==> src/rtl/msg_encrypter_pkg.sv <==
// Shared definitions for the message encrypter: FSM states, LFSR tap table,
// preamble character and the preamble-length clamp.
package msg_encrypter_pkg;

  typedef enum logic [2:0] {
    ST_IDLE     = 3'd0,
    ST_LOAD     = 3'd1,
    ST_PREAMBLE = 3'd2,
    ST_BODY     = 3'd3,
    ST_FIN      = 3'd4
  } state_e;

  localparam int NUM_PATTERNS = 6;

  // Feedback tap masks, indexed by pat_sel.
  localparam logic [5:0] TAP_TABLE [NUM_PATTERNS] = '{
    6'h21, 6'h2D, 6'h30, 6'h33, 6'h36, 6'h39
  };

  localparam logic [7:0] PAD_CHAR_DEFAULT = 8'h5F;

  localparam logic [3:0] PRE_LEN_MIN = 4'd7;
  localparam logic [3:0] PRE_LEN_MAX = 4'd12;

  // Tap mask for a pattern index; out-of-range indices give an empty mask
  // (they are rejected before ever reaching the LFSR).
  function automatic logic [5:0] taps_for(input logic [2:0] sel);
    logic [5:0] t;
    t = 6'h00;
    if (sel < 3'd6) t = TAP_TABLE[sel];
    return t;
  endfunction

  // Preamble length limited to PRE_LEN_MIN..PRE_LEN_MAX.
  function automatic logic [3:0] clamp_pre_len(input logic [3:0] len);
    logic [3:0] r;
    r = len;
    if (len < PRE_LEN_MIN) r = PRE_LEN_MIN;
    else if (len > PRE_LEN_MAX) r = PRE_LEN_MAX;
    return r;
  endfunction

endpackage

==> src/rtl/lfsr6b.sv <==
// 6-bit Fibonacci-style LFSR. While enabled it shifts left and feeds back
// the parity of (state & taps); while disabled it loads 'start', so the
// owner can park it at zero or preload a seed.
module lfsr6b (
  input  logic       clk,
  input  logic       en,
  input  logic       init,
  input  logic [5:0] taps,
  input  logic [5:0] start,
  output logic [5:0] state
);

  logic [5:0] state_q, state_d;

  // Next state: advance when enabled, otherwise take the start value.
  always_comb begin
    state_d = start;
    if (en) state_d = {state_q[4:0], ^(state_q & taps)};
  end

  // State register, cleared by the asynchronous reset.
  always_ff @(posedge clk or posedge init) begin
    if (init) state_q <= 6'h00;
    else      state_q <= state_d;
  end

  assign state = state_q;

endmodule

==> src/rtl/msg_encrypter.sv <==
// Frame encrypter: writes FRAME_LEN ciphertext bytes starting at CT_BASE.
// The first pre_len (clamped) bytes are PAD_CHAR, the rest are read from
// MSG_BASE onwards; every byte has its low six bits XORed with an LFSR.
module msg_encrypter
  import msg_encrypter_pkg::*;
#(
  parameter logic [7:0] MSG_BASE  = 8'd0,
  parameter logic [7:0] CT_BASE   = 8'd64,
  parameter int         FRAME_LEN = 64,
  parameter logic [7:0] PAD_CHAR  = PAD_CHAR_DEFAULT
) (
  input  logic       clk,
  input  logic       init,
  input  logic       start,
  input  logic [2:0] pat_sel,
  input  logic [5:0] seed,
  input  logic [3:0] pre_len,
  output logic [7:0] raddr,
  input  logic [7:0] data_out,
  output logic [7:0] waddr,
  output logic [7:0] data_in,
  output logic       wr_en,
  output logic       busy,
  output logic       done,
  output logic       err
);

  localparam logic [7:0] LAST_IDX = 8'(FRAME_LEN - 1);

  // Internal reset: asserts together with init, releases two clocks later.
  logic rst_meta_q, rst_q;

  state_e     state_q, state_d;
  logic [7:0] cnt_q, cnt_d;
  logic [5:0] taps_q, taps_d;
  logic [5:0] seed_q, seed_d;
  logic [3:0] pre_len_q, pre_len_d;

  logic       req_ok;
  logic       can_accept;
  logic       writing;
  logic       in_body;
  logic [7:0] body_off;
  logic [7:0] plain;
  logic [5:0] lfsr_state;
  logic [5:0] lfsr_start;

  // Reset synchronizer: asynchronous assertion, clock-aligned release.
  always_ff @(posedge clk or posedge init) begin
    if (init) begin
      rst_meta_q <= 1'b1;
      rst_q      <= 1'b1;
    end else begin
      rst_meta_q <= 1'b0;
      rst_q      <= rst_meta_q;
    end
  end

  assign req_ok     = (pat_sel <= 3'd5) && (seed != 6'd0);
  assign can_accept = (state_q == ST_IDLE) || (state_q == ST_FIN);
  assign writing    = (state_q == ST_PREAMBLE) || (state_q == ST_BODY);
  assign in_body    = (state_q == ST_BODY);

  // Next-state, byte counter and request latching.
  always_comb begin
    state_d   = state_q;
    cnt_d     = cnt_q;
    taps_d    = taps_q;
    seed_d    = seed_q;
    pre_len_d = pre_len_q;
    case (state_q)
      ST_IDLE, ST_FIN: begin
        // FIN accepts a new request too, so a held start runs back to back.
        state_d = ST_IDLE;
        if (start && req_ok) begin
          state_d   = ST_LOAD;
          taps_d    = taps_for(pat_sel);
          seed_d    = seed;
          pre_len_d = clamp_pre_len(pre_len);
        end
      end
      ST_LOAD: begin
        state_d = ST_PREAMBLE;
        cnt_d   = 8'd0;
      end
      ST_PREAMBLE: begin
        cnt_d = cnt_q + 8'd1;
        if (cnt_q == ({4'b0000, pre_len_q} - 8'd1)) state_d = ST_BODY;
      end
      ST_BODY: begin
        cnt_d = cnt_q + 8'd1;
        if (cnt_q == LAST_IDX) begin
          state_d = ST_FIN;
          cnt_d   = 8'd0;
        end
      end
      default: state_d = ST_IDLE;
    endcase
  end

  // Control registers.
  always_ff @(posedge clk or posedge rst_q) begin
    if (rst_q) begin
      state_q   <= ST_IDLE;
      cnt_q     <= 8'd0;
      taps_q    <= 6'h00;
      seed_q    <= 6'h00;
      pre_len_q <= PRE_LEN_MIN;
    end else begin
      state_q   <= state_d;
      cnt_q     <= cnt_d;
      taps_q    <= taps_d;
      seed_q    <= seed_d;
      pre_len_q <= pre_len_d;
    end
  end

  // Keystream: parked at zero, seeded during LOAD, stepped once per write.
  assign lfsr_start = (state_q == ST_LOAD) ? seed_q : 6'h00;

  lfsr6b u_lfsr (
    .clk   (clk),
    .en    (writing),
    .init  (rst_q),
    .taps  (taps_q),
    .start (lfsr_start),
    .state (lfsr_state)
  );

  // Addressing and XOR datapath.
  always_comb begin
    body_off = cnt_q - {4'b0000, pre_len_q};
    plain    = in_body ? data_out : PAD_CHAR;
    raddr    = in_body ? (MSG_BASE + body_off) : MSG_BASE;
    waddr    = writing ? (CT_BASE + cnt_q) : CT_BASE;
    data_in  = writing ? (plain ^ {2'b00, lfsr_state}) : 8'h00;
    wr_en    = writing;
    busy     = (state_q != ST_IDLE);
    done     = (state_q == ST_FIN);
    err      = !rst_q && can_accept && start && !req_ok;
  end

endmodule

==> config.mk <==
export PLATFORM = asap7
export DESIGN_NAME = msg_encrypter
export DESIGN_NICKNAME = d
export VERILOG_FILES = /design/src/rtl/msg_encrypter_pkg.sv /design/src/rtl/lfsr6b.sv /design/src/rtl/msg_encrypter.sv
export SDC_FILE = /design/constraint.sdc
export NUM_CORES = 1
export LEC_CHECK = 0
export BUFFER_PORTS_ARGS = -buffer_cell BUFx4_ASAP7_75t_R
export CAP_MARGIN = 25
export CORE_ASPECT_RATIO = 1.4
export CORE_MARGIN = 0.75
export CORE_UTILIZATION = 48
export CORNER = TC
export DETAILED_ROUTE_END_ITERATION = 10
export PLACE_DENSITY = 0.71
export SYNTH_ARGS = -nofsm -noshare
export SYNTH_HDL_FRONTEND = slang
export SYNTH_SLANG_ARGS = --single-unit
==> constraint.sdc <==
# times in ps, capacitances in fF
create_clock -name clk -period 900 [get_ports clk]
set_input_delay 90 -clock clk [delete_from_list [all_inputs] [get_ports clk]]
set_output_delay 90 -clock clk [all_outputs]
set_load 1 [all_outputs]
==> asap7_excerpts/config.mk <==
# Excerpt of asap7/config.mk
# A value set with ?= is a default, which the design's own settings replace.
export DONT_USE_CELLS          = *x1p*_ASAP7* *xp*_ASAP7*
export DONT_USE_CELLS          += SDF* ICG*
export IO_PLACER_H             ?= M4
export IO_PLACER_V             ?= M5
export MIN_ROUTING_LAYER       ?= M2
export MIN_CLK_ROUTING_LAYER   ?= M4
export MAX_ROUTING_LAYER       ?= M7
==> asap7_excerpts/tech.lef <==
# Excerpt of asap7/lef/asap7_tech_1x_201209.lef
LAYER M2
  TYPE ROUTING ;
  DIRECTION HORIZONTAL ;
  WIDTH 0.018 ;
  PITCH 0.045 0.036 ;
END M2
LAYER M3
  TYPE ROUTING ;
  DIRECTION VERTICAL ;
  PITCH 0.036 ;
  WIDTH 0.018 ;
END M3
LAYER M4
  TYPE ROUTING ;
  DIRECTION HORIZONTAL ;
  PITCH 0.048 ;
  WIDTH 0.024 ;
END M4
LAYER M5
  TYPE ROUTING ;
  DIRECTION VERTICAL ;
  PITCH 0.048 ;
  WIDTH 0.024 ;
END M5
LAYER M6
  TYPE ROUTING ;
  DIRECTION HORIZONTAL ;
  PITCH 0.064 ;
  WIDTH 0.032 ;
END M6
LAYER M7
  TYPE ROUTING ;
  DIRECTION VERTICAL ;
  PITCH 0.064 ;
  WIDTH 0.032 ;
  TYPE ROUTING ;
  DIRECTION VERTICAL ;
END M7
# Excerpt of asap7/lef/asap7sc7p5t_28_R_1x_220121a.lef
SITE asap7sc7p5t
  CLASS CORE ;
  SIZE 0.054 BY 0.270 ;
END asap7sc7p5t
==> asap7_excerpts/setRC.tcl <==
# Excerpt of asap7/setRC.tcl
# kohm/um and fF/um, for estimates until the routed wires are extracted.
set_layer_rc -layer M2 -resistance 4.62311E-02 -capacitance 1.84542E-01
set_layer_rc -layer M3 -resistance 3.63251E-02 -capacitance 1.53955E-01
set_layer_rc -layer M4 -resistance 2.03083E-02 -capacitance 1.89434E-01
set_layer_rc -layer M5 -resistance 1.93005E-02 -capacitance 1.71593E-01
set_layer_rc -layer M6 -resistance 1.18619E-02 -capacitance 1.76146E-01
set_layer_rc -layer M7 -resistance 1.25311E-02 -capacitance 1.47030E-01
set_wire_rc -signal -resistance 3.23151E-02 -capacitance 1.73323E-01
set_wire_rc -clock -resistance 5.13971E-02 -capacitance 1.44549E-01
==> asap7_excerpts/cells.lib <==
/* Excerpt of the cell library that the flow read, with its values unchanged. Cells: for some kinds
   of gate, the type with the most instances after synthesis of the first run. Some cells of the
   worst setup path after synthesis of the first run are included. Delay tables are given for some
   arcs of that path. Where several tables fit an arc's edges, the slowest sets its delay; tables
   that set no delay on this path are left out. Further tables are examples, with their first few
   index points only. All files have the units and conditions of the first. Other cells, attributes
   and tables are omitted. */
/* asap7/lib/NLDM/asap7sc7p5t_INVBUF_RVT_TT_nldm_220122.lib.gz */
library (asap7sc7p5t_INVBUF_RVT_TT_nldm_211120) {
  delay_model : table_lookup;
  capacitive_load_unit (1,ff);
  leakage_power_unit : "1pW";
  time_unit : "1ps";
  voltage_unit : "1V";
  input_threshold_pct_fall : 50;
  input_threshold_pct_rise : 50;
  nom_temperature : 25;
  nom_voltage : 0.7;
  output_threshold_pct_fall : 50;
  output_threshold_pct_rise : 50;
  slew_lower_threshold_pct_fall : 10;
  slew_lower_threshold_pct_rise : 10;
  slew_upper_threshold_pct_fall : 90;
  slew_upper_threshold_pct_rise : 90;
  operating_conditions (PVT_0P7V_25C) {
    process : 1;
    temperature : 25;
    voltage : 0.7;
  }
  cell (INVx1_ASAP7_75t_R) {
    area : 0.04374;
    leakage_power () {
      value : 51.1588;
    }
    pin (Y) {
      direction : output;
      function : "!A";
    }
    pin (A) {
      direction : input;
      capacitance : 0.619928;
    }
  }
}
/* asap7/lib/NLDM/asap7sc7p5t_SEQ_RVT_TT_nldm_220123.lib */
library (asap7sc7p5t_SEQ_RVT_TT_nldm_220123) {
  power_lut_template (passive_power_template_7x1) {
    variable_1 : input_transition_time;
  }
  cell (DFFASRHQNx1_ASAP7_75t_R) {
    area : 0.37908;
    leakage_power () {
      value : 288.555;
    }
    pin (QN) {
      direction : output;
      function : "IQN";
    }
    pin (CLK) {
      direction : input;
      capacitance : 0.462899;
      internal_power () {
        when : "(!D * !RESETN * !SETN * !QN)";
        rise_power (passive_power_template_7x1) {
          index_1 ("5, 10");
          values ( \
            "0.267014, 0.264108" \
          );
        }
      }
    }
    pin (D) {
      direction : input;
      capacitance : 0.561679;
    }
    pin (RESETN) {
      direction : input;
      capacitance : 0.73979;
    }
    pin (SETN) {
      direction : input;
      capacitance : 1.07945;
    }
    ff (IQN,IQNN) {
      clear : "!SETN";
      clocked_on : "CLK";
      next_state : "!D";
      preset : "!RESETN";
    }
  }
}
/* asap7/lib/NLDM/asap7sc7p5t_SIMPLE_RVT_TT_nldm_211120.lib.gz */
library (asap7sc7p5t_SIMPLE_RVT_TT_nldm_211120) {
  lu_table_template (delay_template_7x7_x1) {
    variable_1 : input_net_transition;
    variable_2 : total_output_net_capacitance;
  }
  power_lut_template (power_template_7x7_x1) {
    variable_1 : input_transition_time;
    variable_2 : total_output_net_capacitance;
  }
  cell (AND2x2_ASAP7_75t_R) {
    area : 0.08748;
    pin (Y) {
      direction : output;
      function : "(A * B)";
      timing () {
        related_pin : "B";
        timing_sense : positive_unate;
        timing_type : combinational;
        cell_rise (delay_template_7x7_x1) {
          index_1 ("5, 10, 20, 40, 80, 160, 320");
          index_2 ("1.44, 2.88, 5.76, 11.52, 23.04, 46.08, 92.16");
          values ( \
            "19.3874, 22.9997, 29.2926, 41.028, 63.9819, 109.645, 200.823", \
            "21.042, 24.6474, 30.9179, 42.684, 65.5665, 111.298, 202.421", \
            "24.0901, 27.6689, 33.958, 45.7099, 68.6626, 114.338, 205.529", \
            "29.1856, 32.8519, 39.2134, 50.9233, 73.883, 119.549, 210.757", \
            "35.9253, 39.6315, 46.0417, 57.8838, 80.9535, 126.654, 217.862", \
            "44.7857, 48.6958, 55.1477, 66.9493, 90.0904, 136.087, 227.247", \
            "55.5272, 59.9823, 66.7524, 78.5316, 101.355, 147.208, 238.648" \
          );
        }
      }
    }
    pin (A) {
      direction : input;
      capacitance : 0.483326;
    }
    pin (B) {
      direction : input;
      capacitance : 0.526322;
    }
  }
  cell (AND3x1_ASAP7_75t_R) {
    area : 0.08748;
    leakage_power () {
      value : 100.76;
    }
    pin (Y) {
      direction : output;
      function : "(A * B * C)";
      internal_power () {
        related_pin : "C";
        rise_power (power_template_7x7_x1) {
          index_1 ("5, 10");
          index_2 ("0.72, 1.44, 2.88");
          values ( \
            "0.0961498, 0.100344, 0.104852", \
            "0.092988, 0.09699, 0.101525" \
          );
        }
      }
    }
    pin (A) {
      direction : input;
      capacitance : 0.589755;
    }
    pin (B) {
      direction : input;
      capacitance : 0.553015;
    }
    pin (C) {
      direction : input;
      capacitance : 0.55229;
    }
  }
  cell (MAJx2_ASAP7_75t_R) {
    area : 0.13122;
    pin (Y) {
      direction : output;
      function : "(A * B) + (A * C) + (B * C)";
      timing () {
        related_pin : "C";
        timing_sense : positive_unate;
        timing_type : combinational;
        when : "(!A * B)";
        cell_fall (delay_template_7x7_x1) {
          index_1 ("5, 10, 20, 40, 80, 160, 320");
          index_2 ("1.44, 2.88, 5.76, 11.52, 23.04, 46.08, 92.16");
          values ( \
            "27.1026, 30.654, 36.5086, 46.7065, 65.8418, 103.434, 178.365", \
            "28.7274, 32.2831, 38.1369, 48.3379, 67.4714, 105.066, 179.999", \
            "31.6061, 35.1627, 41.0159, 51.2183, 70.3566, 107.958, 182.889", \
            "36.8218, 40.3671, 46.2383, 56.4334, 75.5673, 113.171, 188.101", \
            "44.6411, 48.3506, 54.463, 64.8294, 84.0649, 121.66, 196.604", \
            "55.4399, 59.5234, 65.8787, 76.5576, 95.9765, 133.694, 208.677", \
            "70.453, 75.0153, 81.9651, 93.1067, 112.764, 150.518, 225.639" \
          );
        }
      }
    }
    pin (A) {
      direction : input;
      capacitance : 0.597618;
    }
    pin (B) {
      direction : input;
      capacitance : 1.12771;
    }
    pin (C) {
      direction : input;
      capacitance : 0.95901;
    }
  }
  cell (XNOR2x2_ASAP7_75t_R) {
    area : 0.16038;
    pin (Y) {
      direction : output;
      function : "(A * B) + (!A * !B)";
      timing () {
        related_pin : "B";
        timing_sense : negative_unate;
        timing_type : combinational;
        when : "!A";
        cell_rise (delay_template_7x7_x1) {
          index_1 ("5, 10, 20, 40, 80, 160, 320");
          index_2 ("1.44, 2.88, 5.76, 11.52, 23.04, 46.08, 92.16");
          values ( \
            "28.2009, 31.5034, 37.5101, 49.0756, 71.9245, 117.524, 208.631", \
            "29.7374, 33.0178, 39.0257, 50.5758, 73.4686, 119.048, 210.176", \
            "32.7222, 36.0274, 42.0367, 53.5888, 76.4557, 122.054, 213.177", \
            "37.669, 40.9712, 46.978, 58.5278, 81.3783, 126.973, 218.096", \
            "44.5061, 47.8157, 53.7842, 65.2982, 88.2336, 133.836, 224.96", \
            "53.7529, 57.0743, 63.1054, 74.6642, 97.5038, 143.118, 234.351", \
            "66.361, 69.7337, 75.8047, 87.4162, 110.3, 156.066, 247.003" \
          );
        }
      }
    }
    pin (A) {
      direction : input;
      capacitance : 0.972655;
    }
    pin (B) {
      direction : input;
      capacitance : 0.940348;
    }
  }
}
Yosys cells after proc, flatten, opt, wreduce, memory -nomap -nowiden
Memory sizes are Yosys's and may differ from the RTL's. A register that Yosys moved wholly into a read port is not among the register bits.
Cells that the tools add are included.
{"block": "word_totals", "romBits": 48, "mem_count": 1, "word_cells": 57, "regBits": 29, "out_inout_bits": 28, "in_bits": 24}
{"name": "(name not given)", "depth": 8, "width": 6, "rd": 1, "rd_ports_with_merged_regs": 1, "write_ports": 0, "line_no": "msg_encrypter_pkg.sv:30", "text": "if (sel < 3'd6) t = TAP_TABLE[sel];"}
{"block": "classes", "n_bitwise": 3, "reduce_logical": 17, "muxes": 14, "magnitude_cmp": 3, "n_eq_ne": 8, "add_sub_neg": 4}
{"op": "$mux 8", "n": 5}
{"op": "$pmux 8 s3", "n": 1}
{"op": "$mux 6", "n": 2}
{"op": "$pmux 3 s4", "n": 1}
{"op": "$add 7x8->8 const A", "n": 1}
{"op": "$add 8x1->8 const B", "n": 1}
{"op": "$eq 8x6->1 const B", "n": 1}
{"op": "$eq 8x8->1", "n": 1}
{"op": "$mux 4", "n": 2}
{"op": "$sub 8x4->8", "n": 1}
{"op": "$xor 8x6->8", "n": 1}
{"op": "$and 6x6->6", "n": 1}
{"op": "$eq 3x2->1 const B", "n": 2}
{"op": "$mux 3", "n": 2}
{"op": "$reduce_bool 3->1", "n": 2}
{"op": "$reduce_bool 6->1", "n": 1}
{"op": "$reduce_xor 6->1", "n": 1}
{"op": "$logic_and 1x1->1", "n": 5}
{"op": "$sub 4x1->5 const B", "n": 1}
{"op": "$gt 4x4->1 const B", "n": 1}
{"op": "$lt 4x3->1 const B", "n": 1}
{"op": "$ne 2x1->1 const B", "n": 2}
{"op": "$not 3->4", "n": 1}
{"op": "$reduce_and 2->1", "n": 2}
{"op": "8 further kinds", "n": 10}

Longest topological paths before layout
Gate-level depths: netlist of the first run.
{"block": "logic_depth", "ltp_word": 5, "depth_mapped": 8, "mapped_depth_nobuf": 8}

Cells and area by module
A second synthesis of the first run with hierarchy kept.
{"block": "unflattened", "hier_cells": 281, "hier_area_um2": 36.727}
{"module": "msg_encrypter", "seq_area_each_um2": 10.993, "area_per_inst_um2": 30.064, "cells_per_inst": 235, "n_inst": 1}
{"module": "lfsr6b", "seq_area_each_um2": 2.274, "area_per_inst_um2": 6.663, "cells_per_inst": 46, "n_inst": 1}

Worst setup path before layout of the first run
No wires, ideal clock.
{"block": "synth_path", "path_type": "register -> output", "from": "reg pre_len_q[0]", "to": "out raddr[4]", "slack_ps": 523.9, "stages_incl_launch_ff": 9, "arrival_time_ps": 286.1, "path_buffers": 0, "t_required_ps": 810.0, "cell_sequence": "DFFASRHQNx1 -> INVx1 -> AND2x2 -> FAx1 -> INVx1 -> MAJx2 -> MAJx2 -> XNOR2x2 -> AND2x2"}
{"block": "synth_between", "elab_chain_len": 2}
{"element": "from (decl)", "line_no": "msg_encrypter.sv:37", "text": "logic [3:0] pre_len_q, pre_len_d;"}
{"element": "from (signal assigned)", "line_no": "msg_encrypter.sv:114", "text": "pre_len_q <= pre_len_d;"}
{"element": "$sub 8x4->8", "line_no": "msg_encrypter.sv:132", "text": "body_off = cnt_q - {4'b0000, pre_len_q};"}
{"element": "$mux 8", "line_no": "msg_encrypter.sv:134", "text": "raddr = in_body ? (MSG_BASE + body_off) : MSG_BASE;"}
{"element": "to (decl)", "line_no": "msg_encrypter.sv:18", "text": "output logic [7:0] raddr,"}
Every way passes these cells.

Worst setup path in the final report of the first run
Ends and elaborated chain as after synthesis.

Use of the excerpt's cells after synthesis of the first run
{"cell_type": "DFFASRHQNx1", "n": 35, "area_um2": 13.268}
{"cell_type": "INVx1", "n": 23, "area_um2": 1.006}
{"cell_type": "AND3x1", "n": 17, "area_um2": 1.487}
{"cell_type": "AND2x2", "n": 16, "area_um2": 1.400}
{"cell_type": "XNOR2x2", "n": 13, "area_um2": 2.085}
{"cell_type": "MAJx2", "n": 4, "area_um2": 0.525}
{"cell_type": "other types (25)", "n": 137, "area_um2": 13.866}
{"cell_type": "total", "n": 245, "area_um2": 33.636}

Slew, load and delay along the worst setup path after synthesis of the first run
No wires, ideal clock.
{"block": "synth_path_start", "path_type": "register -> output", "launch_clk_at_ps": 0.0}
{"cell_type": "DFFASRHQNx1", "pins": "CLK to QN", "edge_in_out": "rise to rise", "input_transition_ps": 0.0, "load_fF": 4.71, "cell_delay_ps": 72.3}
{"cell_type": "INVx1", "pins": "A to Y", "edge_in_out": "rise to fall", "input_transition_ps": 54.6, "load_fF": 1.06, "cell_delay_ps": 17.2}
{"cell_type": "AND2x2", "pins": "A to Y", "edge_in_out": "fall to fall", "input_transition_ps": 19.3, "load_fF": 2.08, "cell_delay_ps": 26.5}
{"cell_type": "FAx1", "pins": "CI to CON", "edge_in_out": "fall to rise", "input_transition_ps": 13.0, "load_fF": 3.07, "cell_delay_ps": 39.8}
{"cell_type": "INVx1", "pins": "A to Y", "edge_in_out": "rise to fall", "input_transition_ps": 75.1, "load_fF": 0.96, "cell_delay_ps": 18.9}
{"cell_type": "MAJx2", "pins": "C to Y", "edge_in_out": "fall to fall", "input_transition_ps": 21.9, "load_fF": 0.96, "cell_delay_ps": 30.9}
{"cell_type": "MAJx2", "pins": "C to Y", "edge_in_out": "fall to fall", "input_transition_ps": 10.9, "load_fF": 2.42, "cell_delay_ps": 31.4}
{"cell_type": "XNOR2x2", "pins": "B to Y", "edge_in_out": "fall to rise", "input_transition_ps": 16.5, "load_fF": 0.53, "cell_delay_ps": 29.6}
{"cell_type": "AND2x2", "pins": "B to Y", "edge_in_out": "rise to rise", "input_transition_ps": 8.8, "load_fF": 1.00, "cell_delay_ps": 19.6}
{"block": "synth_path_end", "arrival_time_ps": 286.1, "t_required_ps": 810.0, "slack_ps": 523.9}

==> impl_results.md, run 1 <==
- CTS H-tree depth: 2
- Remaining antenna violation count: 0
- Skew-Pair Late Insertion Delay: 54 ps
- Synth area leaders: DFFASRHQNx1 39%, XNOR2x2 6.2%, OA21x2 4.9%, AND3x1 4.4%, NAND2x1 4.4%
- Gp weighted congestion: between 0.5 and 0.6
- VDD IR-drop max: ~1.5 mV
- Yosys top cell area share: 0.394
- Critical path's slowest cell: DFFASRHQNx1
- Num CTS Buffers: 5
- CTS tree: done
- Die height: 11.4 um
- GRT Total Usage: 0.0834
- Diode count: 0
- Count leader, synth: DFFASRHQNx1
- RSZ-0062 raised after global routing: no
- DRC viols: 0
- Slew Viols, Final: 0
- PD cells: 6620 mW/mm^2
- Area Overhead vs Synth: 25.4%
- Routed len/inst: between 1.5 and 2 um
- Netlist cell types: 31
- R2R depth: 5
- Final TNS setup: 0 ps
- WP data required: approximately 800 ps
- Fin Hold WS: between 30 and 40 ps
- Slew HR: 0.360
- Yosys warning total: 1
- Core area: between 60 and 70 sq um
- Via count: roughly 2.4k
- Post_cts resized: 0
- CP Launch Type: flip-flop
- Share of cells above drive strength 1: 0.396
- Leakage Power: 32.3 nW
- Tcrit/Tclk final: 0.531
- Top Family by Delay on Critical Path: adder cells
- Reg clk slew, reported paths: 37 ps
- Core Rows: 36
- Worst r2r dst: cnt_q[4]
- Die width: 8.57 um
- CP max FO: 7
- Synth Register Bits: 35
- Worst clock skew: 5.41 ps
- Min-Delay Path Class: in -> async
- Post-CTS Setup Inserts: 0
- Mapped Area: around 34 sq um
- CP endpoint kind: output pin
- Worst Setup Path Type: reg -> out
- Largest stage delay on the critical path: 86 ps
- Fraction of the yosys area taken by sequential cells: 0.394
- Synth area leader: DFFASRHQNx1
- Final setup vio count: 0
- Final core occ: 0.618
- Fin cells: 398
- Starting Density: 0.493
- Syn Area/Cell: 0.137 sq um
- I/O pin cnt: 52
- Vias in the first global route: roughly 2.4k
- Placed instance count: 390
- Pin count of the biggest net entering global routing: 34
- R2R setup slack: about 540 ps
- PnR Total Power: about 0.00028 W
- Fmax: ~2100 MHz
- Root Buffer: BUFx2
- Worst-margin pin slew: 205 ps
- Global-route wire length before repair: 1.06 mm
- CP Buf/Inv Count: 3
- Final Critical Period: around 480 ps
- Async S/R FF share, synth: 1.00
- IO Port Bufs: between 50 and 60
- Post-Synthesis Cells: between 200 and 250
- Hold buffer count at cts: 0
- Clock Sinks: 35
- FF-to-FF Start: state_q[0]
- CP arrival: between 300 and 400 ps
- Status: complete, no violations
- MaxCap Viol Count: 0
- Die ar.: ~100 sq um
- DP Wirelength: 508 um
- Drt total wl: approximately 640 um
- Via density: 6.04
- TritonRoute pass-1 iters: 3
- Post-synth top flop: DFFASRHQNx1
- Drt initial violations: 22
- Synth top cells by count: 35 x DFFASRHQNx1, 23 x INVx1, 17 x AND3x1, 17 x NAND2x1
- GRT overflow: 0
- Nets@finish: 351
- CTS Buffer Depth: 2
- Crit-path cells: INVx1, AND2x2, FAx1, INVx1, MAJx2, MAJx2, XNOR2x2, AND2x2, BUFx4
- Final Hold Viols: 0
==> logic make-up after synthesis <==
group,after synthesis,share of synthesized area
other,2,0.00260
xor gates and xnor gates,16,0.0763
DFF,35,0.394
buffers and inverters,37,0.0637
adders and majority gates,6,0.0277
AOI/OAI and AO/OA,58,0.193
and+or+nand+nor,91,0.242
==> through the flow <==
step	worst slack, ps	cell area, sq um
after global placement	493	41.4
final	422	42.2
after floorplan	524	35.1
after detailed placement	488	41.4
after CTS	422	42.2
after global routing	407	42.2
==> worst max path at each step <==
stage / from / to / slack, ps / depth (start not counted)
floorplan: pre_len_q[0] / raddr[4] / 524 / 8
global placement: state_q[1] / data_in[5] / 493 / 5
detailed placement: pre_len_q[0] / raddr[4] / 488 / 9
CTS: pre_len_q[0] / raddr[4] / 422 / 9
global route: pre_len_q[0] / raddr[4] / 407 / 9
finish: pre_len_q[0] / raddr[4] / 422 / 9
==> report_power, final <==
part / internal [W] / switching [W] / leakage, nW
registers: 0.0000659 / 0.0000282 / 6.09
logic: 0.0000939 / 0.0000637 / 25.4
clock network: 0.0000106 / 0.0000169 / 0.810
total: 0.000170 / 0.000109 / 32.3
==> cells in the final DEF (no fill, tap or decap), drive strengths merged <==
cell	instances
AND2	16
AND3	19
AND4	2
AO21	8
AO221	1
AOI21	12
BUF	58
DFFASRHQN	35
FA	2
INV	26
MAJ	4
NAND2	17
NOR2	11
OA21	16
OA211	7
OAI21	9
OAI22	5
OR2	5
OR3	14
OR4	6
OR5	1
TIEHI	35
TIELO	1
XNOR2	13
XOR2	3
==> worst register-to-register path, stage by stage, from the launching register on <==
cell         delay, ps
DFFASRHQNx1        128
AND2x2              62
OR4x1               53
OR3x1               45
XOR2x2              40
AND2x2              19
==> area by class of cell <==
cell class	instances	area (sq um)
Clock inverter	2	0.190
Tap cell	72	2.10
Timing Repair Buffer	52	5.29
Multi-Input combinational cell	171	18.1
Fill cell	407	26.1
Inverter	24	1.06
Sequential cell	35	13.3
Clock buffer	6	0.539
Tie cell	36	1.57
==> registers in the layout, summed over array words and instances, names as in the netlist <==
register,cells
cnt_q,8
seed_q,6
taps_q,6
u_lfsr.state,6
pre_len_q,4
state_q,3
rst_meta_q,1
rst_q,1
==> per-layer routing <==
metal  wire, um  global-route usage  vias up
M6            0                   0        0
M1            -                   -      943
M5           29              0.0336        0
M7            0                   0        -
M3          352               0.189      124
M4           39              0.0201       35
M2          214               0.160     1302
Note: power is estimated with default switching activity, not from simulation.
==> run 2: changes to the inputs <==
--- a/config.mk
+++ b/config.mk
@@ -5,6 +5,7 @@
 export SDC_FILE = /design/constraint.sdc
 export NUM_CORES = 1
 export LEC_CHECK = 0
+export ABC_AREA = 1
 export BUFFER_PORTS_ARGS = -buffer_cell BUFx4_ASAP7_75t_R
 export CAP_MARGIN = 25
 export CORE_ASPECT_RATIO = 1.4
==> constraint.sdc (replaced) <==
# times in ps, capacitances in fF
create_clock -name clk -period 445 [get_ports clk]
set_input_delay 44.5 -clock clk [delete_from_list [all_inputs] [get_ports clk]]
set_output_delay 44.5 -clock clk [all_outputs]
set_load 1 [all_outputs]
==> run 2 against run 1 <==
Against the previous run:
- via count is 4.0% higher
- non-clock buffer count is 3 higher
- worst hold slack worse by 24 ps
==> impl_results.md, run 2 <==
- Post_cts resized: 0
- Gp weighted congestion: ~0.56
- Commonest cells after routing, fill and taps aside: 51 x BUFx4, 45 x NOR2x1, 37 x INVx1, 35 x DFFASRHQNx1, 35 x TIEHIx1
- Count of filler cells inserted in the layout: 435
- CP Launch Type: flip-flop
- WP data required: around 400 ps
- Hold buffer count at cts: 1
- Final TNS setup: 0 ps
- Netlist cell types: 33
- Mapped Area: 35.8 sq um
- Pin count of the biggest net entering global routing: 35
- Register with the most flip-flops: cnt_q
- Synth Register Bits: 35
- Die ar.: around 100 sq um
- Synth top cells by count: 45 x NOR2x1, 37 x INVx1, 35 x DFFASRHQNx1, 19 x AND3x1, 18 x NAND2x1
- CP max FO: 5
- Post-synth top flop: DFFASRHQNx1
- Final Critical Period: 407 ps
- CP most frequent cell: AOI21x1
- VDD IR-drop max: 2.96 mV
- Via count: roughly 2.5k
- Num CTS Buffers: 5
- Root Buffer: BUFx2
- Tcrit/Tclk final: 0.915
- Most common cell after layout, fill and taps aside: BUFx4
- CP arrival: between 300 and 400 ps
- IO Port Bufs: between 50 and 60
- FF-to-FF Start: state_q[2]
- Synth area leader: DFFASRHQNx1
- Placed instance count: approximately 420
- Core Rows: 37
- Top Family by Delay on Critical Path: flip-flops
- TritonRoute pass-1 iters: 3
- RSZ-0062 raised after global routing: no
- DRC viols: 0
- MaxCap Viol Count: 0
- Min-Delay Path Class: in -> async
- GRT overflow: 0
- DP Wirelength: roughly 520 um
- CTS Buffer Depth: 2
- Synth area leaders: DFFASRHQNx1 37%, NOR2x1 11%, XOR2x2 5.8%, AND3x1 4.6%, INVx1 4.5%
- CTS tree: done
- Worst clock skew: between 4 and 5 ps
- Final setup vio count: 0
- Via density: 5.80
- Post-Synthesis Cells: 271
- Worst Setup Path Type: reg -> out
- Clock Sinks: 35
- Reg clk slew, reported paths: 30 ps
- R2R setup slack: between 100 and 150 ps
- Leakage Power: roughly 32 nW
- Crit-path cells: INVx1, NOR2x1, FAx1, AOI21x1, INVx1, AOI21x1, NAND2x1, OAI21x1, AOI21x1, BUFx4
- Fin cells: 431
- Status: complete, no violations
- Die width: between 8 and 9 um
- Starting Density: 0.492
- Global-route wire length before repair: between 1 and 1.5 mm
- Syn Area/Cell: between 0.1 and 0.15 sq um
- CP endpoint kind: output pin
- Worst r2r dst: state_q[0]
- Critical path's slowest cell: DFFASRHQNx1
- GRT Total Usage: 0.0841
- M4 WL post-DR: between 40 and 50 um
- Routed len/inst: between 1.5 and 2 um
- Die height: approximately 12 um
- Fmax: 2460 MHz
- I/O pin cnt: 52
- Diode count: 0
- M3 routed WL: 372 um
- Drt total wl: 654 um
- Post-CTS Setup Inserts: 0
- Nets@finish: ~380
- Area Overhead vs Synth: 25.1%
- Worst-margin pin slew: 127 ps
- PD cells: between 10000 and 15000 mW/mm^2
- CTS H-tree depth: 2
- Drt initial violations: 37
- Top sig layer: M5
- Share of cells above drive strength 1: 0.297
- Yosys top cell area share: 0.370
- Yosys warning total: 1
- Core area: between 70 and 80 sq um
- Vias in the first global route: between 2k and 3k
- CP Buf/Inv Count: 3
- Max reg flops: 8
- Count leader, synth: NOR2x1
- Skew-Pair Late Insertion Delay: 52 ps
- Fraction of the yosys area taken by sequential cells: 0.370
- Remaining antenna violation count: 0
- Slew Viols, Final: 0
- Async S/R FF share, synth: 1.00
- Largest stage delay on the critical path: approximately 82 ps
- R2R depth: 7
- DRT M2 WL: 213 um
- Final Hold Viols: 0
- Slew HR: 0.603
-- run 2: per-stage QoR --
stage          instance area [sq um]  setup WS (ps)   util  power (W)  hold slack, ps
3_5_place_dp                    44.0           98.7  0.604   0.000538            49.3
2_1_floorplan                   37.3            143      -   0.000461            30.5
6_report                        44.8           37.9  0.615   0.000591            13.3
5_1_grt                         44.8           12.7  0.615   0.000617            10.2
3_3_place_gp                    44.0            103  0.604   0.000536            47.4
4_1_cts                         44.8           36.2  0.615   0.000595            12.6
-- run 2: cells by family (layout without fill, tap and decap cells) --
family                   after synthesis  in the layout  share of synthesized area
XOR/XNOR                              17             17                     0.0761
AO/OA/AOI/OAI                         58             58                      0.180
other                                  2             36                    0.00244
buffers and inverters                 50            102                     0.0765
AND/OR/NAND/NOR                      107            107                      0.283
adder cells (fa/ha/maj)                2              2                     0.0114
flip-flops                            35             35                      0.370
-- run 2: routing by layer --
metal,up-vias,GRT usage
M7,-,0
M6,0,0
M5,0,0.0270
M4,29,0.0253
M3,111,0.196
M2,1357,0.158
M1,1002,-
-- run 2: power breakdown --
group          switching (W)  internal [W]
clock network      0.0000294     0.0000283
logic               0.000173      0.000185
registers          0.0000449      0.000130
-- run 2: cell type report --
| type | count | area (sq um) | share of cell area |
|---|---|---|---|
| multi-input combinational | 184 | 19.7 | 0.440 |
| sequential | 35 | 13.3 | 0.296 |
| timing repair buffer | 55 | 5.54 | 0.124 |
| tap | 74 | 2.16 | 0.0482 |
| inverter | 40 | 1.79 | 0.0400 |
| tie | 36 | 1.57 | 0.0351 |
| clock buffer | 7 | 0.744 | 0.0166 |
-- run 2: how the worst max path moves through the flow --
stage	startpoint	endpoint	slack (ps)	cells after the start
4_1_cts	cnt_q[0]	raddr[7]	36	10
3_3_place_gp	cnt_q[0]	raddr[7]	103	10
2_1_floorplan	cnt_q[0]	raddr[7]	143	9
5_1_grt	cnt_q[0]	raddr[7]	13	10
6_report	cnt_q[0]	raddr[7]	38	10
3_5_place_dp	cnt_q[0]	raddr[7]	99	10
-- run 2: worst min-delay path, stage by stage --
cell and delay (ps):
BUFx2 15, BUFx4 24, INVx1 13
==> run 3: changes to the inputs <==
--- a/config.mk
+++ b/config.mk
@@ -13,6 +13,7 @@
 export CORE_UTILIZATION = 48
 export CORNER = TC
 export DETAILED_ROUTE_END_ITERATION = 10
+export MAX_ROUTING_LAYER = M5
 export PLACE_DENSITY = 0.71
 export SYNTH_ARGS = -nofsm -noshare
 export SYNTH_HDL_FRONTEND = slang
==> run 3 against run 2 <==
Against the previous run:
- power increased by 0.28%
- combinational power barely moved
- critical path type unchanged
- routed wire length rose by 1.1%
- register-to-register slack lost 2 ps
- first-iteration DRC count is 14% lower
- non-clock buffer count stayed put
- clock power is 1% higher
- fmax shrank 0.84%
- design area about the same
- critical endpoint unchanged
- clock skew grew 0.25 ps
==> impl_results.md, run 3 (synthesis gave the netlist of run 2 again) <==
- Sw Pwr: ~0.00025 W
- CP arrival: between 300 and 400 ps
- Slew HR: 0.599
- Core area: 72.8 sq um
- DRC viols: 0
- Remaining antenna violation count: 0
- Clk network pwr share: 0.099
- CTS H-tree depth: 2
- WP data required: approximately 400 ps
- Root Buffer: BUFx2
- Via density: about 5.8
- I/O pin cnt: 52
- Final Hold Viols: 0
- Reg clk slew, reported paths: 33 ps
- Post-CTS Setup Inserts: 0
- Gp weighted congestion: around 0.60
- VDD IR-drop max: 2.77 mV
- Skew-Pair Late Insertion Delay: roughly 52 ps
- CP endpoint kind: output pin
- DRT M2 WL: 232 um
- Num CTS Buffers: 5
- CP max FO: 5
- Share of power burned in registers: 0.297
- Routed len/inst: approximately 1.5 um
- M3 routed WL: about 370 um
- TritonRoute pass-1 iters: 3
- Diode count: 0
- Internal power: roughly 0.00034 W
- Share of cells above drive strength 1: 0.299
- Global-route wire length before repair: 1.12 mm
- Final setup vio count: 0
- Area Overhead vs Synth: 25.2%
- IO Port Bufs: slightly above 50
- Nets@finish: between 300 and 400
- FF-to-FF Start: state_q[2]
- Drt total wl: 661 um
- Final TNS setup: 0 ps
- GRT overflow: 0
- Worst-margin pin slew: around 130 ps
- MaxCap Viol Count: 0
- Via count: 2521
- Slew Viols, Final: 0
- RSZ-0062 raised after global routing: no
- Min-Delay Path Class: in -> async
- Register with the most flip-flops: cnt_q
- Die ar.: just over 100 sq um
- CTS Buffer Depth: 2
- Commonest cells after routing, fill and taps aside: 51 x BUFx4, 45 x NOR2x1, 37 x INVx1, 35 x DFFASRHQNx1, 35 x TIEHIx1
- Drt initial violations: 32
- CTS tree: done
- M4 WL post-DR: approximately 34 um
- Switching Fraction: 0.419
- GRT Total Usage: 0.112
- PnR Total Power: just under 0.0006 W
- Clock Sinks: 35
- Fmax: between 2000 and 2500 MHz
- Status: complete, no violations
- Die height: between 10 and 15 um
- Worst clock skew: roughly 4.8 ps
- Max reg flops: 8
- Comb pwr share: 0.605
- DP Wirelength: 527 um
- Core Rows: 37
- Post_cts resized: 0
- R2R setup slack: approximately 130 ps
- CP Launch Type: flip-flop
- Die width: 8.80 um
- Worst r2r dst: state_q[0]
- PD cells: between 10000 and 15000 mW/mm^2
- Final core occ: 0.616
- Tcrit/Tclk final: 0.923
- Vias in the first global route: between 2k and 3k
- Final Critical Period: approximately 400 ps
- Most common cell after layout, fill and taps aside: BUFx4
- Worst Setup Path Type: reg -> out
- R2R depth: 7
- Starting Density: 0.492
- Leakage Power: roughly 32 nW
- Pin count of the biggest net entering global routing: 35
-- run 3: routing by layer --
| metal | GRT usage | share of wire | vias up |
|---|---|---|---|
| M7 | - | 0 | - |
| M3 | 0.193 | 0.56 | 122 |
| M4 | 0.0209 | 0.051 | 30 |
| M2 | 0.171 | 0.35 | 1366 |
| M6 | - | 0 | 0 |
| M1 | - | - | 1003 |
| M5 | 0.0279 | 0.035 | 0 |
-- run 3: stage by stage --
stage	hold slack, ps	setup WS (ps)	area [sq um]	cells
CTS	11.9	32.4	44.8	432
finish	13.4	34.5	44.8	432
global route	10.9	13.3	44.8	432
detailed placement	48.2	95.8	44.0	423
floorplan	30.5	143	37.3	305
global placement	47.5	103	44.0	423
-- run 3: repair_timing --
item,CTS,global route
hold endpoints to repair,2,0
hold buffers,1,0
endpoints found under the setup margin,0,0
-- run 3: worst max-delay path: stages (launching register included) --
cell and delay, ps:
DFFASRHQNx1 82, INVx1 28, NOR2x1 18, FAx1 43, AOI21x1 26, INVx1 17
AOI21x1 17, NAND2x1 26, OAI21x1 16, AOI21x1 12, BUFx4 28
-- run 3: power groups by stage --
stage	registers [W]	clock network [W]	logic, W
floorplan	0.000165	0	0.000296
global placement	0.000178	0	0.000358
detailed placement	0.000179	0	0.000360
CTS	0.000176	0.0000596	0.000361
global route	0.000179	0.0000621	0.000377
finish	0.000176	0.0000584	0.000358
-- run 3: worst max-delay path by stage --
stage             start       end
2_1_floorplan  cnt_q[0]  raddr[7]
3_3_place_gp   cnt_q[0]  raddr[7]
3_5_place_dp   cnt_q[0]  raddr[7]
4_1_cts        cnt_q[0]  raddr[7]
5_1_grt        cnt_q[0]  raddr[6]
6_report       cnt_q[0]  raddr[7]
-- run 3: layout make-up --
class	count	area, sq um
well taps	74	2.16
multi-input cells	184	19.7
repair buffers	55	5.54
tie cells	36	1.57
clock buffers	8	0.787
inverters	40	1.79
fillers	434	28.0
flip-flops and latches	35	13.3
